--- config.mk ---
export PLATFORM = asap7
export DESIGN_NAME = term_write_ctrl
export DESIGN_NICKNAME = d
export VERILOG_FILES = /design/src/rtl/term_pkg.sv /design/src/rtl/term_cursor.sv /design/src/rtl/term_write_ctrl.sv
export SDC_FILE = /design/constraint.sdc
export NUM_CORES = 1
export LEC_CHECK = 0
export BUFFER_PORTS_ARGS = -buffer_cell BUFx2_ASAP7_75t_R
export CAP_MARGIN = 20
export CORE_AREA = 1.2 1.2 8.6 8.8
export CORNER = TC
export CTS_CLUSTER_DIAMETER = 8
export CTS_CLUSTER_SIZE = 12
export DETAILED_ROUTE_END_ITERATION = 16
export DIE_AREA = 0 0 9.8 10
export GPL_TIMING_DRIVEN = 1
export PLACE_DENSITY = 0.8
export SYNTH_ARGS = -nofsm -noshare
export SYNTH_HDL_FRONTEND = slang
export SYNTH_SLANG_ARGS = --single-unit
--- constraint.sdc ---
# times in ps, capacitances in fF
create_clock -name clk -period 630 [get_ports clk]
set_clock_uncertainty 20 [all_clocks]
set_input_delay 126 -clock clk [delete_from_list [all_inputs] [get_ports clk]]
set_output_delay 126 -clock clk [all_outputs]
set_load 3 [all_outputs]
--- src/rtl/term_pkg.sv ---
// term_pkg: shared constants and types for the terminal write controller.
// Optional feature macro: TERM_CLEAR_EN (form-feed screen clear sweep).
package term_pkg;

  // Control and printable-range codes understood by the controller
  localparam logic [7:0] ASCII_CR       = 8'h0D;
  localparam logic [7:0] ASCII_LF       = 8'h0A;
  localparam logic [7:0] ASCII_BS       = 8'h08;
  localparam logic [7:0] ASCII_FF       = 8'h0C;
  localparam logic [7:0] ASCII_PRINT_LO = 8'h20;
  localparam logic [7:0] ASCII_PRINT_HI = 8'h7E;

  // Default screen geometry and fill character
  localparam int         TERM_COLS = 80;
  localparam int         TERM_ROWS = 30;
  localparam logic [6:0] TERM_FILL = 7'h20;

  // Character-cell address as seen by the char generator: {row, col}
  typedef struct packed {
    logic [4:0] row;
    logic [6:0] col;
  } char_addr_t;

  typedef enum logic {
    IDLE  = 1'b0,
    CLEAR = 1'b1
  } term_state_t;

  // True for bytes that are drawn as glyphs
  function automatic logic is_printable(input logic [7:0] b);
    return (b >= ASCII_PRINT_LO) && (b <= ASCII_PRINT_HI);
  endfunction

endpackage

--- src/rtl/term_cursor.sv ---
// term_cursor: row/col position counter with separate field arithmetic.
// Controls in priority order: zero, inc (advance with wrap), retreat
// (col-1, stops at col 0), cr (col=0), lf (row+1 with wrap, col kept).
module term_cursor
  import term_pkg::*;
#(
  parameter int COLS = TERM_COLS,
  parameter int ROWS = TERM_ROWS
) (
  input  logic        clk,
  input  logic        rst_n,
  input  logic        zero,
  input  logic        inc,
  input  logic        retreat,
  input  logic        cr,
  input  logic        lf,
  output logic [11:0] pos
);

  localparam logic [6:0] COL_LAST = 7'(COLS - 1);
  localparam logic [4:0] ROW_LAST = 5'(ROWS - 1);

  logic [4:0] row_reg, row_next;
  logic [6:0] col_reg, col_next;

  // Next position: col never exceeds COL_LAST and carries into row explicitly
  always_comb begin
    row_next = row_reg;
    col_next = col_reg;
    if (zero) begin
      row_next = '0;
      col_next = '0;
    end else if (inc) begin
      if (col_reg == COL_LAST) begin
        col_next = '0;
        row_next = (row_reg == ROW_LAST) ? 5'd0 : row_reg + 5'd1;
      end else begin
        col_next = col_reg + 7'd1;
      end
    end else if (retreat) begin
      if (col_reg != 7'd0) begin
        col_next = col_reg - 7'd1;
      end
    end else if (cr) begin
      col_next = '0;
    end else if (lf) begin
      row_next = (row_reg == ROW_LAST) ? 5'd0 : row_reg + 5'd1;
    end
  end

  // Position register
  always_ff @(posedge clk or negedge rst_n) begin
    if (!rst_n) begin
      row_reg <= '0;
      col_reg <= '0;
    end else begin
      row_reg <= row_next;
      col_reg <= col_next;
    end
  end

  assign pos = {row_reg, col_reg};

endmodule

--- src/rtl/term_write_ctrl.sv ---
// term_write_ctrl: decodes received bytes into char generator writes and
// owns the cursor. Printable bytes write at the cursor and advance it;
// CR/LF/BS move it; other codes are accepted and dropped.
// Optional feature macro: TERM_CLEAR_EN -- when defined, FF (0x0C) starts a
// COLS*ROWS cycle sweep writing the fill character to every cell.
module term_write_ctrl
  import term_pkg::*;
#(
  parameter int         COLS      = TERM_COLS,
  parameter int         ROWS      = TERM_ROWS,
  parameter logic [6:0] FILL_CHAR = TERM_FILL
) (
  input  logic        clk,
  input  logic        rst_n,
  input  logic [7:0]  byte_in,
  input  logic        byte_valid,
  output logic        byte_ready,
  output logic        char_we,
  output logic [11:0] char_addr,
  output logic [6:0]  char_value,
  output logic [11:0] cursor_addr,
  output logic        busy
);

  term_state_t state_reg, state_next;
  logic        char_we_reg, char_we_next;
  logic [11:0] char_addr_reg, char_addr_next;
  logic [6:0]  char_value_reg, char_value_next;
  logic        byte_ready_reg, byte_ready_next;

  logic        cur_zero, cur_inc, cur_retreat, cur_cr, cur_lf;
  logic [11:0] cursor_pos;
  char_addr_t  cur;
  logic        accept;

  assign cur    = char_addr_t'(cursor_pos);
  assign accept = byte_valid & byte_ready_reg;

  term_cursor #(.COLS(COLS), .ROWS(ROWS)) u_cursor (
    .clk     (clk),
    .rst_n   (rst_n),
    .zero    (cur_zero),
    .inc     (cur_inc),
    .retreat (cur_retreat),
    .cr      (cur_cr),
    .lf      (cur_lf),
    .pos     (cursor_pos)
  );

`ifdef TERM_CLEAR_EN
  localparam logic [11:0] LAST_ADDR = {5'(ROWS - 1), 7'(COLS - 1)};

  logic        busy_reg, busy_next;
  logic        sweep_zero, sweep_inc;
  logic [11:0] sweep_pos;

  // Second counter instance walks every cell during a clear
  term_cursor #(.COLS(COLS), .ROWS(ROWS)) u_sweep (
    .clk     (clk),
    .rst_n   (rst_n),
    .zero    (sweep_zero),
    .inc     (sweep_inc),
    .retreat (1'b0),
    .cr      (1'b0),
    .lf      (1'b0),
    .pos     (sweep_pos)
  );
`endif

  // Next-state, write-port and cursor-control decode
  always_comb begin
    state_next      = state_reg;
    char_we_next    = 1'b0;
    char_addr_next  = char_addr_reg;
    char_value_next = char_value_reg;
    byte_ready_next = 1'b1;
    cur_zero        = 1'b0;
    cur_inc         = 1'b0;
    cur_retreat     = 1'b0;
    cur_cr          = 1'b0;
    cur_lf          = 1'b0;
`ifdef TERM_CLEAR_EN
    busy_next       = 1'b0;
    sweep_zero      = 1'b0;
    sweep_inc       = 1'b0;
`endif
    case (state_reg)
      IDLE: begin
        if (accept) begin
          if (is_printable(byte_in)) begin
            char_we_next    = 1'b1;
            char_addr_next  = cursor_pos;
            char_value_next = byte_in[6:0];
            cur_inc         = 1'b1;
          end else if (byte_in == ASCII_CR) begin
            cur_cr = 1'b1;
          end else if (byte_in == ASCII_LF) begin
            cur_lf = 1'b1;
          end else if (byte_in == ASCII_BS) begin
            // Backspace stops at column 0; it never retreats a row
            if (cur.col != 7'd0) begin
              cur_retreat     = 1'b1;
              char_we_next    = 1'b1;
              char_addr_next  = {cur.row, cur.col - 7'd1};
              char_value_next = FILL_CHAR;
            end
`ifdef TERM_CLEAR_EN
          end else if (byte_in == ASCII_FF) begin
            // First sweep write is issued on the entry edge so busy and
            // the write pulses line up exactly
            state_next      = CLEAR;
            byte_ready_next = 1'b0;
            busy_next       = 1'b1;
            char_we_next    = 1'b1;
            char_addr_next  = sweep_pos;
            char_value_next = FILL_CHAR;
            sweep_inc       = 1'b1;
`endif
          end
        end
      end
`ifdef TERM_CLEAR_EN
      CLEAR: begin
        byte_ready_next = 1'b0;
        busy_next       = 1'b1;
        if (char_addr_reg == LAST_ADDR) begin
          // Last cell is being presented now; finish on this edge
          state_next      = IDLE;
          byte_ready_next = 1'b1;
          busy_next       = 1'b0;
          cur_zero        = 1'b1;
          sweep_zero      = 1'b1;
        end else begin
          char_we_next    = 1'b1;
          char_addr_next  = sweep_pos;
          char_value_next = FILL_CHAR;
          sweep_inc       = 1'b1;
        end
      end
`endif
      default: state_next = IDLE;
    endcase
  end

  // Registered state and outputs
  always_ff @(posedge clk or negedge rst_n) begin
    if (!rst_n) begin
      state_reg      <= IDLE;
      char_we_reg    <= 1'b0;
      char_addr_reg  <= '0;
      char_value_reg <= '0;
      byte_ready_reg <= 1'b1;
    end else begin
      state_reg      <= state_next;
      char_we_reg    <= char_we_next;
      char_addr_reg  <= char_addr_next;
      char_value_reg <= char_value_next;
      byte_ready_reg <= byte_ready_next;
    end
  end

`ifdef TERM_CLEAR_EN
  // Busy flag tracks the clear sweep
  always_ff @(posedge clk or negedge rst_n) begin
    if (!rst_n) begin
      busy_reg <= 1'b0;
    end else begin
      busy_reg <= busy_next;
    end
  end
  assign busy = busy_reg;
`else
  assign busy = 1'b0;
`endif

  assign byte_ready  = byte_ready_reg;
  assign char_we     = char_we_reg;
  assign char_addr   = char_addr_reg;
  assign char_value  = char_value_reg;
  assign cursor_addr = cursor_pos;

endmodule

Word-level counts from Yosys, hierarchy flattened
Cells that the tools add are included.

cells by class
  $add $sub $neg = 3
  order comparisons = 2
  eq/ne operators = 11
  muxes and demuxes = 38
  reductions and logical operators = 9

operators by type and width
  operator                                               count
  2-to-1 mux 7 bit                                       10
  2-to-1 mux 12 bit                                      5
  2-to-1 mux 5 bit                                       6
  == test 8 x 4 -> 1 bit, second input constant          3
  2-to-1 mux 1 bit                                       17
  >= comparator 8 x 6 -> 1 bit, second input constant    1
  <= comparator 8 x 7 -> 1 bit, second input constant    1
  inequality test 2 bit, second input constant           4
  adder 7 x 1 -> 7 bit, second input constant            1
  == test 7 bit, second input constant                   1
  nonzero test 7 bit                                     1
  subtractor 7 x 1 -> 7 bit, second input constant       1
  nonzero test 2 bit                                     3
  adder 5 x 1 -> 5 bit, second input constant            1
  == test 5 bit, second input constant                   1
  AND reduction 5 bit                                    1
  AND reduction 4 bit                                    1
  inequality test 3 bit, second input constant           1
  nonzero test 3 bit                                     1
  inequality test 2 x 1 -> 1 bit, second input constant  1
  AND reduction 2 bit                                    1
  logical AND 1 bit                                      1

storage, ports and cells
  register bits after elaboration = 32
  bits of input ports = 11
  output and inout bits = 34
  word-level logic and storage cells = 68

Longest topological paths before layout
Gate-level depths: netlist (run 1).

  word-level depth = 9
  depth in mapped cells = 8
  gate-level depth less buffers = 5

Cells and area by module
From an unflattened synthesis (run 1), not the netlist that was laid out.

unflattened totals
  cells, all modules = 233
  area, all modules = 30.705 um^2

modules (own cells, without submodules)
  module           times used  cells each  area each (um^2)  sequential area each (um^2)
  term_write_ctrl  1           123         16.796            7.582
  term_cursor      1           110         13.909            4.549

Worst setup path after synthesis (run 1)
OpenSTA, ideal clock, no wires.

  path kind = input -> register
  from = input port byte_valid
  to = register u_cursor.row_reg[4]
  library setup time = 28.3 ps
  data arrival time = 357.0 ps
  data required time = 581.7 ps
  path slack = 224.6 ps
  stages on the path = 7
  path buffers = 2
  cells stage by stage = BUFx2 INVx1 OR5x2 OA33x2 BUFx6f OR5x1 OAI21x1

between the ends
  longest elaborated chain between the ends = 3
  elaborated cells between the ends (all ways) = 10
  classes of those cells = 3 x eq/ne; 5 x mux; 2 x reduce/logical

RTL lines
  item                                                                    RTL line               RTL
  start, declared                                                         term_write_ctrl.sv:16  input logic byte_valid,
  2-to-1 mux 1 bit                                                        term_write_ctrl.sv:89  if (accept) begin
  inequality test 2 x 1 -> 1 bit (no line), or another cell as far along  -
  AND reduction 4 bit (no line)                                           -
  end signal, assigned                                                    term_cursor.sv:57      row_reg <= row_next;
  end, declared                                                           term_cursor.sv:23      logic [4:0] row_reg, row_next;

Parallel ways exist; a longest one is shown, timed or not.
A chain may end at the register's enable or synchronous reset.

Worst setup path in the final report (run 1)
  from = input port byte_in[7]
  to = register char_value_reg[5], in the netlist char_value[5]

between the ends
  longest elaborated chain between the ends = 4
  elaborated cells between the ends (all ways) = 12
  classes of those cells = 2 x order compare; 5 x eq/ne; 1 x mux; 4 x reduce/logical

RTL lines
  item                                                                          RTL line                RTL
  start, declared                                                               term_write_ctrl.sv:15   input logic [7:0] byte_in,
  >= comparator 8 x 6 -> 1 bit or <= comparator 8 x 7 -> 1 bit (tied branches)  term_pkg.sv:31          return (b >= ASCII_PRINT_LO) && (b <= ASCII_PRINT_HI);
  logical AND 1 bit                                                             term_pkg.sv:31
  inequality test 2 bit (no line) or nonzero test 2 bit (tied branches)         -
  AND reduction 5 bit (no line)                                                 -
  end signal, assigned                                                          term_write_ctrl.sv:157  char_value_reg <= char_value_next;
  end, declared                                                                 term_write_ctrl.sv:28   logic [6:0] char_value_reg, char_value_next;

Parallel ways exist; a longest one is shown, timed or not.

==> results.md, run 1 <==
- Status: finished clean
- Max FFs per register: 12
- Crit path max fanout: 27
- RSZ-0062 raised after global routing: false
- Area of the die: just under 100 µm²
- Routability cong.: 0.522
- Die height: 10 µm
- Worst setup EP type: flip-flop
- Filler Cells Inserted: between 300 and 400
- Fin. Hold Viols: 0
- CTS sink count: 32
- Yosys cell types: 33
- Pint: roughly 0.13 mW
- Syn Inst Count: 220
- Psw: 0.0864 mW
- Total Routing Usage GR: roughly 7.5%
- Reg-to-reg critical path startpoint: u_cursor.col_reg[1]$_DFFE_PN0P_
- CTS buffer count: 5
- DR WL M4: about 68 µm
- Diode count: 0
- Worst path cell trace: BUFx2 -> OR4x1 -> OR5x2 -> OR3x1 -> NAND2x2 -> OA21x2
- Setup WS pre-CTS: around 120 ps
- Critical Path Max Stage Delay: approximately 100 ps
- Worst path slowest cell: OR3x1
- Worst-Skew Late Latency: 51 ps
- Wire length on M2: between 200 and 250 µm
- Vias per inst: approximately 6.6
- Final Setup Violations: 0
- Die width: 9.80 µm
- Post-cts hold buffer count: 0
- Syn Area/Cell: approximately 0.13 µm²
- HP Start: char_value[6]$_DFFE_PN0P_
- Most frequent cells in the layout: 48 x BUFx2, 39 x INVx1, 33 x TIEHIx1
- Multi-input gate area: about 14 µm²
- Storage element area: 12.1 µm²
- Hold Path End: char_value[6]$_DFFE_PN0P_
- Worst endpoint data arrival time: about 480 ps
- WHS Path Cells: 1
- Sequential share of the synthesized area: 41.5%
- CORE AREA: between 50 and 60 µm²
- Placed wire-length estimate: 445 µm
- Sequential share of power: a little under two fifths
- Post CTS Setup Buffer Count: 0
- Reg2reg path depth: 5
- Cell row count: 27
- Root Buffer: BUFx2
- Comb pwr share: between 40% and 50%
- Cell taking the most area after synthesis: DFFASRHQNx1
- Most common cell after layout, fill and taps aside: BUFx2
- Vias in the first global route: 1,993
- 1st-iter DRT viols: 45
- WL/cell: ~1.7 µm
- Min Clock Period, post-route: approximately 460 ps
- Max-slew violation count: 0
- Starting density of the core: a little over half
- Nets@finish: about 300
- Synth top area cells: DFFASRHQNx1 41%, AO21x1 9.0%, INVx1 5.8%, AND3x1 4.8%, XNOR2x2 4.4%
- Clk pin slew, worst setup/hold paths: ~32 ps
- FF-to-FF setup slack: about 190 ps
- CP Class: input pin to flip-flop
- Synthesis-stage register bit count: 32
- Io pins: 45
- Layout area overhead: 18.1%
- Post-cts sizing count: 0
- IR drop worst, VDD: approximately 1.4 mV
- Clock network power share: between 15 and 20%
- Routed wl M3: approximately 280 µm
- Util after Layout: 64.6%
- Crit Reg-Reg Endpoint: char_value[5]$_DFFE_PN0P_
- DRT Wirelength: 581 µm
- Top-area cell type share of the netlist area: between 40% and 50%
- Post-Syn Area: roughly 29 µm²
- Worst hold slack: between 30 and 40 ps
- First-pass GRT wire length: a little under 1000 µm
- Critical Path Source Type: input pin
- Power Density: roughly 6300 mW/mm²
- CTS tree: built
- Post-route ant nets: 0
- WP data required: approximately 640 ps
- Setup TNS Final: 0 ps
- Post-route worst setup slack: about 170 ps
- # Max-Cap Violations: 0
- Leakage: roughly 24 nW
- Depth of the CTS H-tree: 2
- Via count: between 2k and 2.5k
- DRC: 0
- Hold Crit Class: flip-flop to flip-flop
- Final worst-path cycle share: between 70% and 80%
- Buffers on Ports: 42
- Clk buf depth: 2
- Switching share of total power: 39.4%
- Layout cell share with drive strength beyond 1: between 20% and 30%
- Max_slew headroom: a little under two fifths
- Slew @ Worst Pin: just over 200 ps
- Fmax: approximately 2200 MHz
- Total grt overflow: 0
- First-pass DRT Iterations: 4
- Syn. warnings: 1
- Largest net degree at the start of global routing: 33
## metrics by stage
stage | cell area [µm²] | total power, mW | std cells
2_1_floorplan | 30.7 | 0.163 | 252
3_3_place_gp | 33.9 | 0.183 | 333
3_5_place_dp | 33.9 | 0.183 | 333
4_1_cts | 34.6 | 0.220 | 341
5_1_grt | 34.6 | 0.227 | 341
6_report | 34.6 | 0.219 | 341
## final cells by class
class                   instances  share of cell area (%)
multi-input cells             130                    39.9
flip-flops and latches         32                    35.1
clock inverters                 1                   0.211
inverters                      41                    5.27
repair buffers                 42                    8.86
clock buffers                   7                    1.86
tie cells                      34                    4.30
well taps                      54                    4.56
## kinds of logic (layout without fill, tap and decap cells)
group,count (synthesis),in the layout,synth area share [%]
flip-flops,32,32,41.5
XOR/XNOR,8,8,4.38
AND/OR/NAND/NOR,57,57,18.8
AO/OA/AOI/OAI,65,65,23.9
buffers and inverters,56,91,11.2
other,2,34,0.299
## synth_stat cells, drive strengths merged
cell type,count
OA21,9
AO22,2
BUF,15
NOR3,2
OR4,5
NOR2,7
NAND2,5
OAI22,3
OR5,3
AND4,2
AOI21,1
AO32,4
AND3,16
AO221,3
OAI21,7
OR3,7
AO222,1
AND5,2
TIELO,1
XNOR2,8
TIEHI,1
OA211,2
DFFASRHQN,32
AOI211,2
INV,41
AO21,30
OA33,1
AND2,8
## power by group through the flow
stage               Sequential (mW)  Combinational, mW  Clock (mW)
finish                       0.0806              0.101      0.0376
global placement             0.0822              0.101           0
CTS                          0.0807              0.101      0.0379
global route                 0.0818              0.106      0.0396
floorplan                    0.0762             0.0867           0
detailed placement           0.0823              0.101           0
## worst max path at each step
stage                from                              end  slack, ps  depth (start not counted)
6_report       byte_in[7]        char_value[5]$_DFFE_PN0P_        167                          6
5_1_grt        byte_in[7]         char_addr[8]$_DFFE_PN0P_        160                          6
4_1_cts        byte_in[7]        char_value[5]$_DFFE_PN0P_        171                          6
3_5_place_dp   byte_in[7]        char_value[5]$_DFFE_PN0P_        116                          6
3_3_place_gp   byte_in[7]        char_addr[11]$_DFFE_PN0P_        125                          6
2_1_floorplan  byte_valid  u_cursor.row_reg[4]$_DFFE_PN0P_        225                          7
## layer usage
metal  track usage (%)  part of all wire [%]  up-vias
M6                   0                     0        0
M5                1.65                   2.8        0
M4                3.02                    12       27
M3                14.2                    48      152
M7                   0                     0        -
M1                   -                     -      847
M2                17.6                    38     1211
## critical path, delay by kind of cell
kind	cells	cell delay [ps]
AOI/OAI and AO/OA	1	37
and+or+nand+nor	4	284
buffers and inverters	1	23
Power figures use the tool's default switching activity.
==> inputs of run 2 (changes only) <==
--- a/config.mk
+++ b/config.mk
@@ -5,16 +5,17 @@
 export SDC_FILE = /design/constraint.sdc
 export NUM_CORES = 1
 export LEC_CHECK = 0
+export ABC_AREA = 1
 export BUFFER_PORTS_ARGS = -buffer_cell BUFx2_ASAP7_75t_R
 export CAP_MARGIN = 20
-export CORE_AREA = 1.2 1.2 8.6 8.8
+export CORE_AREA = 1.2 1.2 9 9.2
 export CORNER = TC
 export CTS_CLUSTER_DIAMETER = 8
 export CTS_CLUSTER_SIZE = 12
 export DETAILED_ROUTE_END_ITERATION = 16
-export DIE_AREA = 0 0 9.8 10
+export DIE_AREA = 0 0 10.2 10.4
 export GPL_TIMING_DRIVEN = 1
-export PLACE_DENSITY = 0.8
+export PLACE_DENSITY = 0.78
 export SYNTH_ARGS = -nofsm -noshare
 export SYNTH_HDL_FRONTEND = slang
 export SYNTH_SLANG_ARGS = --single-unit
==> constraint.sdc (replaced) <==
# times in ps, capacitances in fF
create_clock -name clk -period 450 [get_ports clk]
set_clock_uncertainty 20 [all_clocks]
set_input_delay 90 -clock clk [delete_from_list [all_inputs] [get_ports clk]]
set_output_delay 90 -clock clk [all_outputs]
set_load 3 [all_outputs]
==> results.md, run 2 <==
- WHS Path Cells: 1 (unchanged)
- Worst setup EP type: flip-flop (unchanged)
- Layout cell share with drive strength beyond 1: 25.5% (was 29.3%)
- CP Class: flip-flop to flip-flop (was input pin to flip-flop)
- First-pass DRT Iterations: 4 (unchanged)
- Cell row count: 29 (was 27)
- Multi-input gate area: 16.8 µm² (was 13.8 µm²)
- Critical Path Max Stage Delay: 94 ps (was 101 ps)
- Max-slew violation count: 0 (unchanged)
- # Max-Cap Violations: 0 (unchanged)
- 1st-iter DRT viols: 47 (was 45)
- Worst-Skew Late Latency: 51 ps (about the same)
- Final Setup Violations: 0 (unchanged)
- Leakage: 27.0 nW (was 23.7 nW)
- Worst endpoint data arrival time: 351 ps (was 476 ps)
- Synth top area cells: DFFASRHQNx1 38%, NAND2x1 12%, OAI21x1 9.8%, XOR2x2 6.0%, INVx1 5.8% (was DFFASRHQNx1 41%, AO21x1 9.0%, INVx1 5.8%, AND3x1 4.8%, XNOR2x2 4.4%)
- Worst path slowest cell: DFFASRHQNx1 (was OR3x1)
- Adder-cell share of the synthesized area: 0% (unchanged)
- Syn. warnings: 1 (unchanged)
- IR drop worst, VDD: 1.70 mV (was 1.39 mV)
- Syn Area/Cell: 0.132 µm² (was 0.133 µm²)
- Total grt overflow: 0 (unchanged)
- Min Clock Period, post-route: ~340 ps
- Setup WS pre-CTS: 91.8 ps (was 116 ps)
- Total Routing Usage GR: 6.51% (was 7.49%)
- Non-filler cells, final: 372 (was 341)
- CORE AREA: 60.5 µm² (was 53.5 µm²)
- FF-to-FF setup slack: 110 ps (was 192 ps)
- Cell taking the most area after synthesis: DFFASRHQNx1 (unchanged)
- Most common cell in the netlist: NAND2x1 (was INVx1)
- Xor-xnor portion of the synthesized cell area: 6.47% (was 4.38%)
- Kind of cell adding the most delay to the critical path: simple AND/OR/NAND/NOR gates (unchanged)
- Synth async-reset ratio: 100% (unchanged)
- CTS sink count: 32 (unchanged)
- Area of the die: 106 µm² (was 98.0 µm²)
- Most frequent cells in the layout: 48 x BUFx2, 44 x NAND2x1, 43 x INVx1 (was 48 x BUFx2, 39 x INVx1, 33 x TIEHIx1)
- Root Buffer: BUFx2 (unchanged)
- Worst path cell trace: NOR2x1 -> NAND2x1 -> INVx1 -> NAND2x1 -> AND4x2 -> NOR2x1 -> OAI21x1 (was BUFx2 -> OR4x1 -> OR5x2 -> OR3x1 -> NAND2x2 -> OA21x2)
- HP Start: char_value[3]$_DFFE_PN0P_ (was char_value[6]$_DFFE_PN0P_)
- Post-cts hold buffer count: 0 (unchanged)
- Layout area overhead: 18.1% (about the same)
- Die height: 10.4 µm (was 10 µm)
- First-pass GRT wire length: 904 µm (was 962 µm)
- Setup TNS Final: 0 ps (unchanged)
- Vias in the first global route: 2,021 (was 1,993)
- DRT Wirelength: 533 µm (was 581 µm)
- Fmax: between 2000 and 3000 MHz
- Hold Path End: char_value[3]$_DFFE_PN0P_ (was char_value[6]$_DFFE_PN0P_)
- Crit path max fanout: 6 (was 27)
- Reg2reg path depth: 7 (was 5)
- Placed Cells: 364 (was 333)
- CTS tree: built (unchanged)
- Hold Crit Class: flip-flop to flip-flop (unchanged)
- Vias per inst: 5.78 (was 6.56)
- Yosys cell types: 29 (was 33)
- Fin. Hold Viols: 0 (unchanged)
- Power Density: 7430 mW/mm² (was 6340 mW/mm²)
- Post-Syn Area: 32.2 µm² (was 29.3 µm²)
- Depth of the CTS H-tree: 2 (unchanged)
- Post-synthesis simple-gate area fraction: 26.3% (was 18.8%)
- DRC: 0 (unchanged)
- Max FFs per register: 12 (unchanged)
- Sequential share of the synthesized area: 37.7% (was 41.5%)
- WP data required: 462 ps (was 643 ps)
- Reg-to-reg critical path startpoint: u_cursor.col_reg[0]$_DFFE_PN0P_ (was u_cursor.col_reg[1]$_DFFE_PN0P_)
- Starting density of the core: 53.3% (was 54.7%)
- Final worst-path cycle share: 75.5%
- Synthesis-stage register bit count: 32 (unchanged)
- Placed wire-length estimate: 416 µm (was 445 µm)
- Post-route ant nets: 0 (unchanged)
- Clk buf depth: 2 (unchanged)
- WP buf/inv: 1 (unchanged)
- Post-route worst setup slack: 110 ps (was 167 ps)
- Largest family of logic cells by synthesized area: simple AND/OR/NAND/NOR gates (was compound AO/OA/AOI/OAI gates)
- Status: finished clean (unchanged)
- Complex-gate fraction of the synthesized area: 19.3% (was 23.9%)
- Wire length on M2: 214 µm (was 220 µm)
- Crit Reg-Reg Endpoint: u_cursor.row_reg[2]$_DFFE_PN0P_ (was char_value[5]$_DFFE_PN0P_)
- Slew @ Worst Pin: 141 ps (was 202 ps)
- RSZ-0062 raised after global routing: false (unchanged)
- Nets@finish: 324 (was 297)
- CTS buffer count: 5 (unchanged)
- Worst hold slack: 35.3 ps (was 36.4 ps)
- Max_slew headroom: 56.0% (was 36.9%)
- Commonest cells in the netlist: 44 x NAND2x1, 43 x INVx1, 32 x DFFASRHQNx1 (was 39 x INVx1, 32 x DFFASRHQNx1, 30 x AO21x1)
- Post CTS Setup Buffer Count: 0 (unchanged)
- Buffers on Ports: 42 (unchanged)
- Storage element area: 12.1 µm² (unchanged)
- Routed wl M3: 249 µm (was 276 µm)
- Io pins: 45 (unchanged)
- Die width: 10.2 µm (was 9.80 µm)
- Filler Cells Inserted: 360 (was 341)
- WL/cell: 1.43 µm (was 1.70 µm)
- Most common cell after layout, fill and taps aside: BUFx2 (unchanged)
- Post-cts sizing count: 0 (unchanged)
- Clk pin slew, worst setup/hold paths: 30 ps (was 32 ps)
- Critical Path Source Type: flip-flop (was input pin)
- Top-area cell type share of the netlist area: 37.7% (was 41.5%)
- Routability cong.: 0.518 (was 0.522)
- Diode count: 0 (unchanged)
- Syn Inst Count: 244 (was 220)
- DR WL M4: 48 µm (was 68 µm)
- Largest net degree at the start of global routing: 34 (was 33)
- Predominant post-synthesis flop cell: DFFASRHQNx1 (unchanged)
- Via count: 2,150 (was 2,237)
run 2: worst max path at each step:
| stage | start | end | depth (start not counted) |
|---|---|---|---|
| after CTS | u_cursor.col_reg[0]$_DFFE_PN0P_ | u_cursor.row_reg[1]$_DFFE_PN0P_ | 7 |
| after global placement | byte_in[3] | char_addr[6]$_DFFE_PN0P_ | 8 |
| after floorplan | u_cursor.col_reg[1]$_DFFE_PN0P_ | u_cursor.row_reg[3]$_DFFE_PN0P_ | 7 |
| final | u_cursor.col_reg[0]$_DFFE_PN0P_ | u_cursor.row_reg[2]$_DFFE_PN0P_ | 7 |
| after global routing | u_cursor.col_reg[0]$_DFFE_PN0P_ | u_cursor.row_reg[1]$_DFFE_PN0P_ | 7 |
| after detailed placement | byte_in[3] | char_addr[6]$_DFFE_PN0P_ | 8 |
run 2: worst reg2reg max path, stage by stage, from the launching register on:
cell and delay [ps]:
DFFASRHQNx1 94, NOR2x1 45, NAND2x1 33, INVx1 19, NAND2x1 19, AND4x2 45, NOR2x1 28, OAI21x1 19
run 2: final cells by class:
cell class	instances	share of cell area, %
well taps	58	4.45
multi-input cells	152	44.2
clock inverters	1	0.192
tie cells	34	3.91
flip-flops and latches	32	31.9
clock buffers	7	1.69
inverters	45	5.25
repair buffers	43	8.44
run 2: cell families after synthesis:
family,after synthesis
compound gates,52
other cells,2
simple gates,87
buf+inv,58
flops,32
xor+xnor,13
run 2: power by group:
group	total, mW	internal, mW	switching, mW	leakage (nW)
registers	0.0959	0.0812	0.0147	4.99
clock network	0.0525	0.0236	0.0289	0.793
logic	0.134	0.0563	0.0780	21.2
run 2: stage by stage:
| stage | utilization [%] | power [mW] | cell area [µm²] |
|---|---|---|---|
| finish | 62.9 | 0.283 | 38.0 |
| global route | 62.9 | 0.295 | 38.0 |
| CTS | 62.9 | 0.285 | 38.0 |
| detailed placement | 61.7 | 0.233 | 37.3 |
| global placement | 61.7 | 0.232 | 37.3 |
| floorplan | - | 0.207 | 33.6 |
run 2: per-layer routing:
metal  global-route usage, %  part of all wire (%)
M7                         0                     0
M6                         0                     0
M5                      2.10                   3.8
M4                      2.89                   9.0
M3                      12.1                    47
M2                      15.0                    40
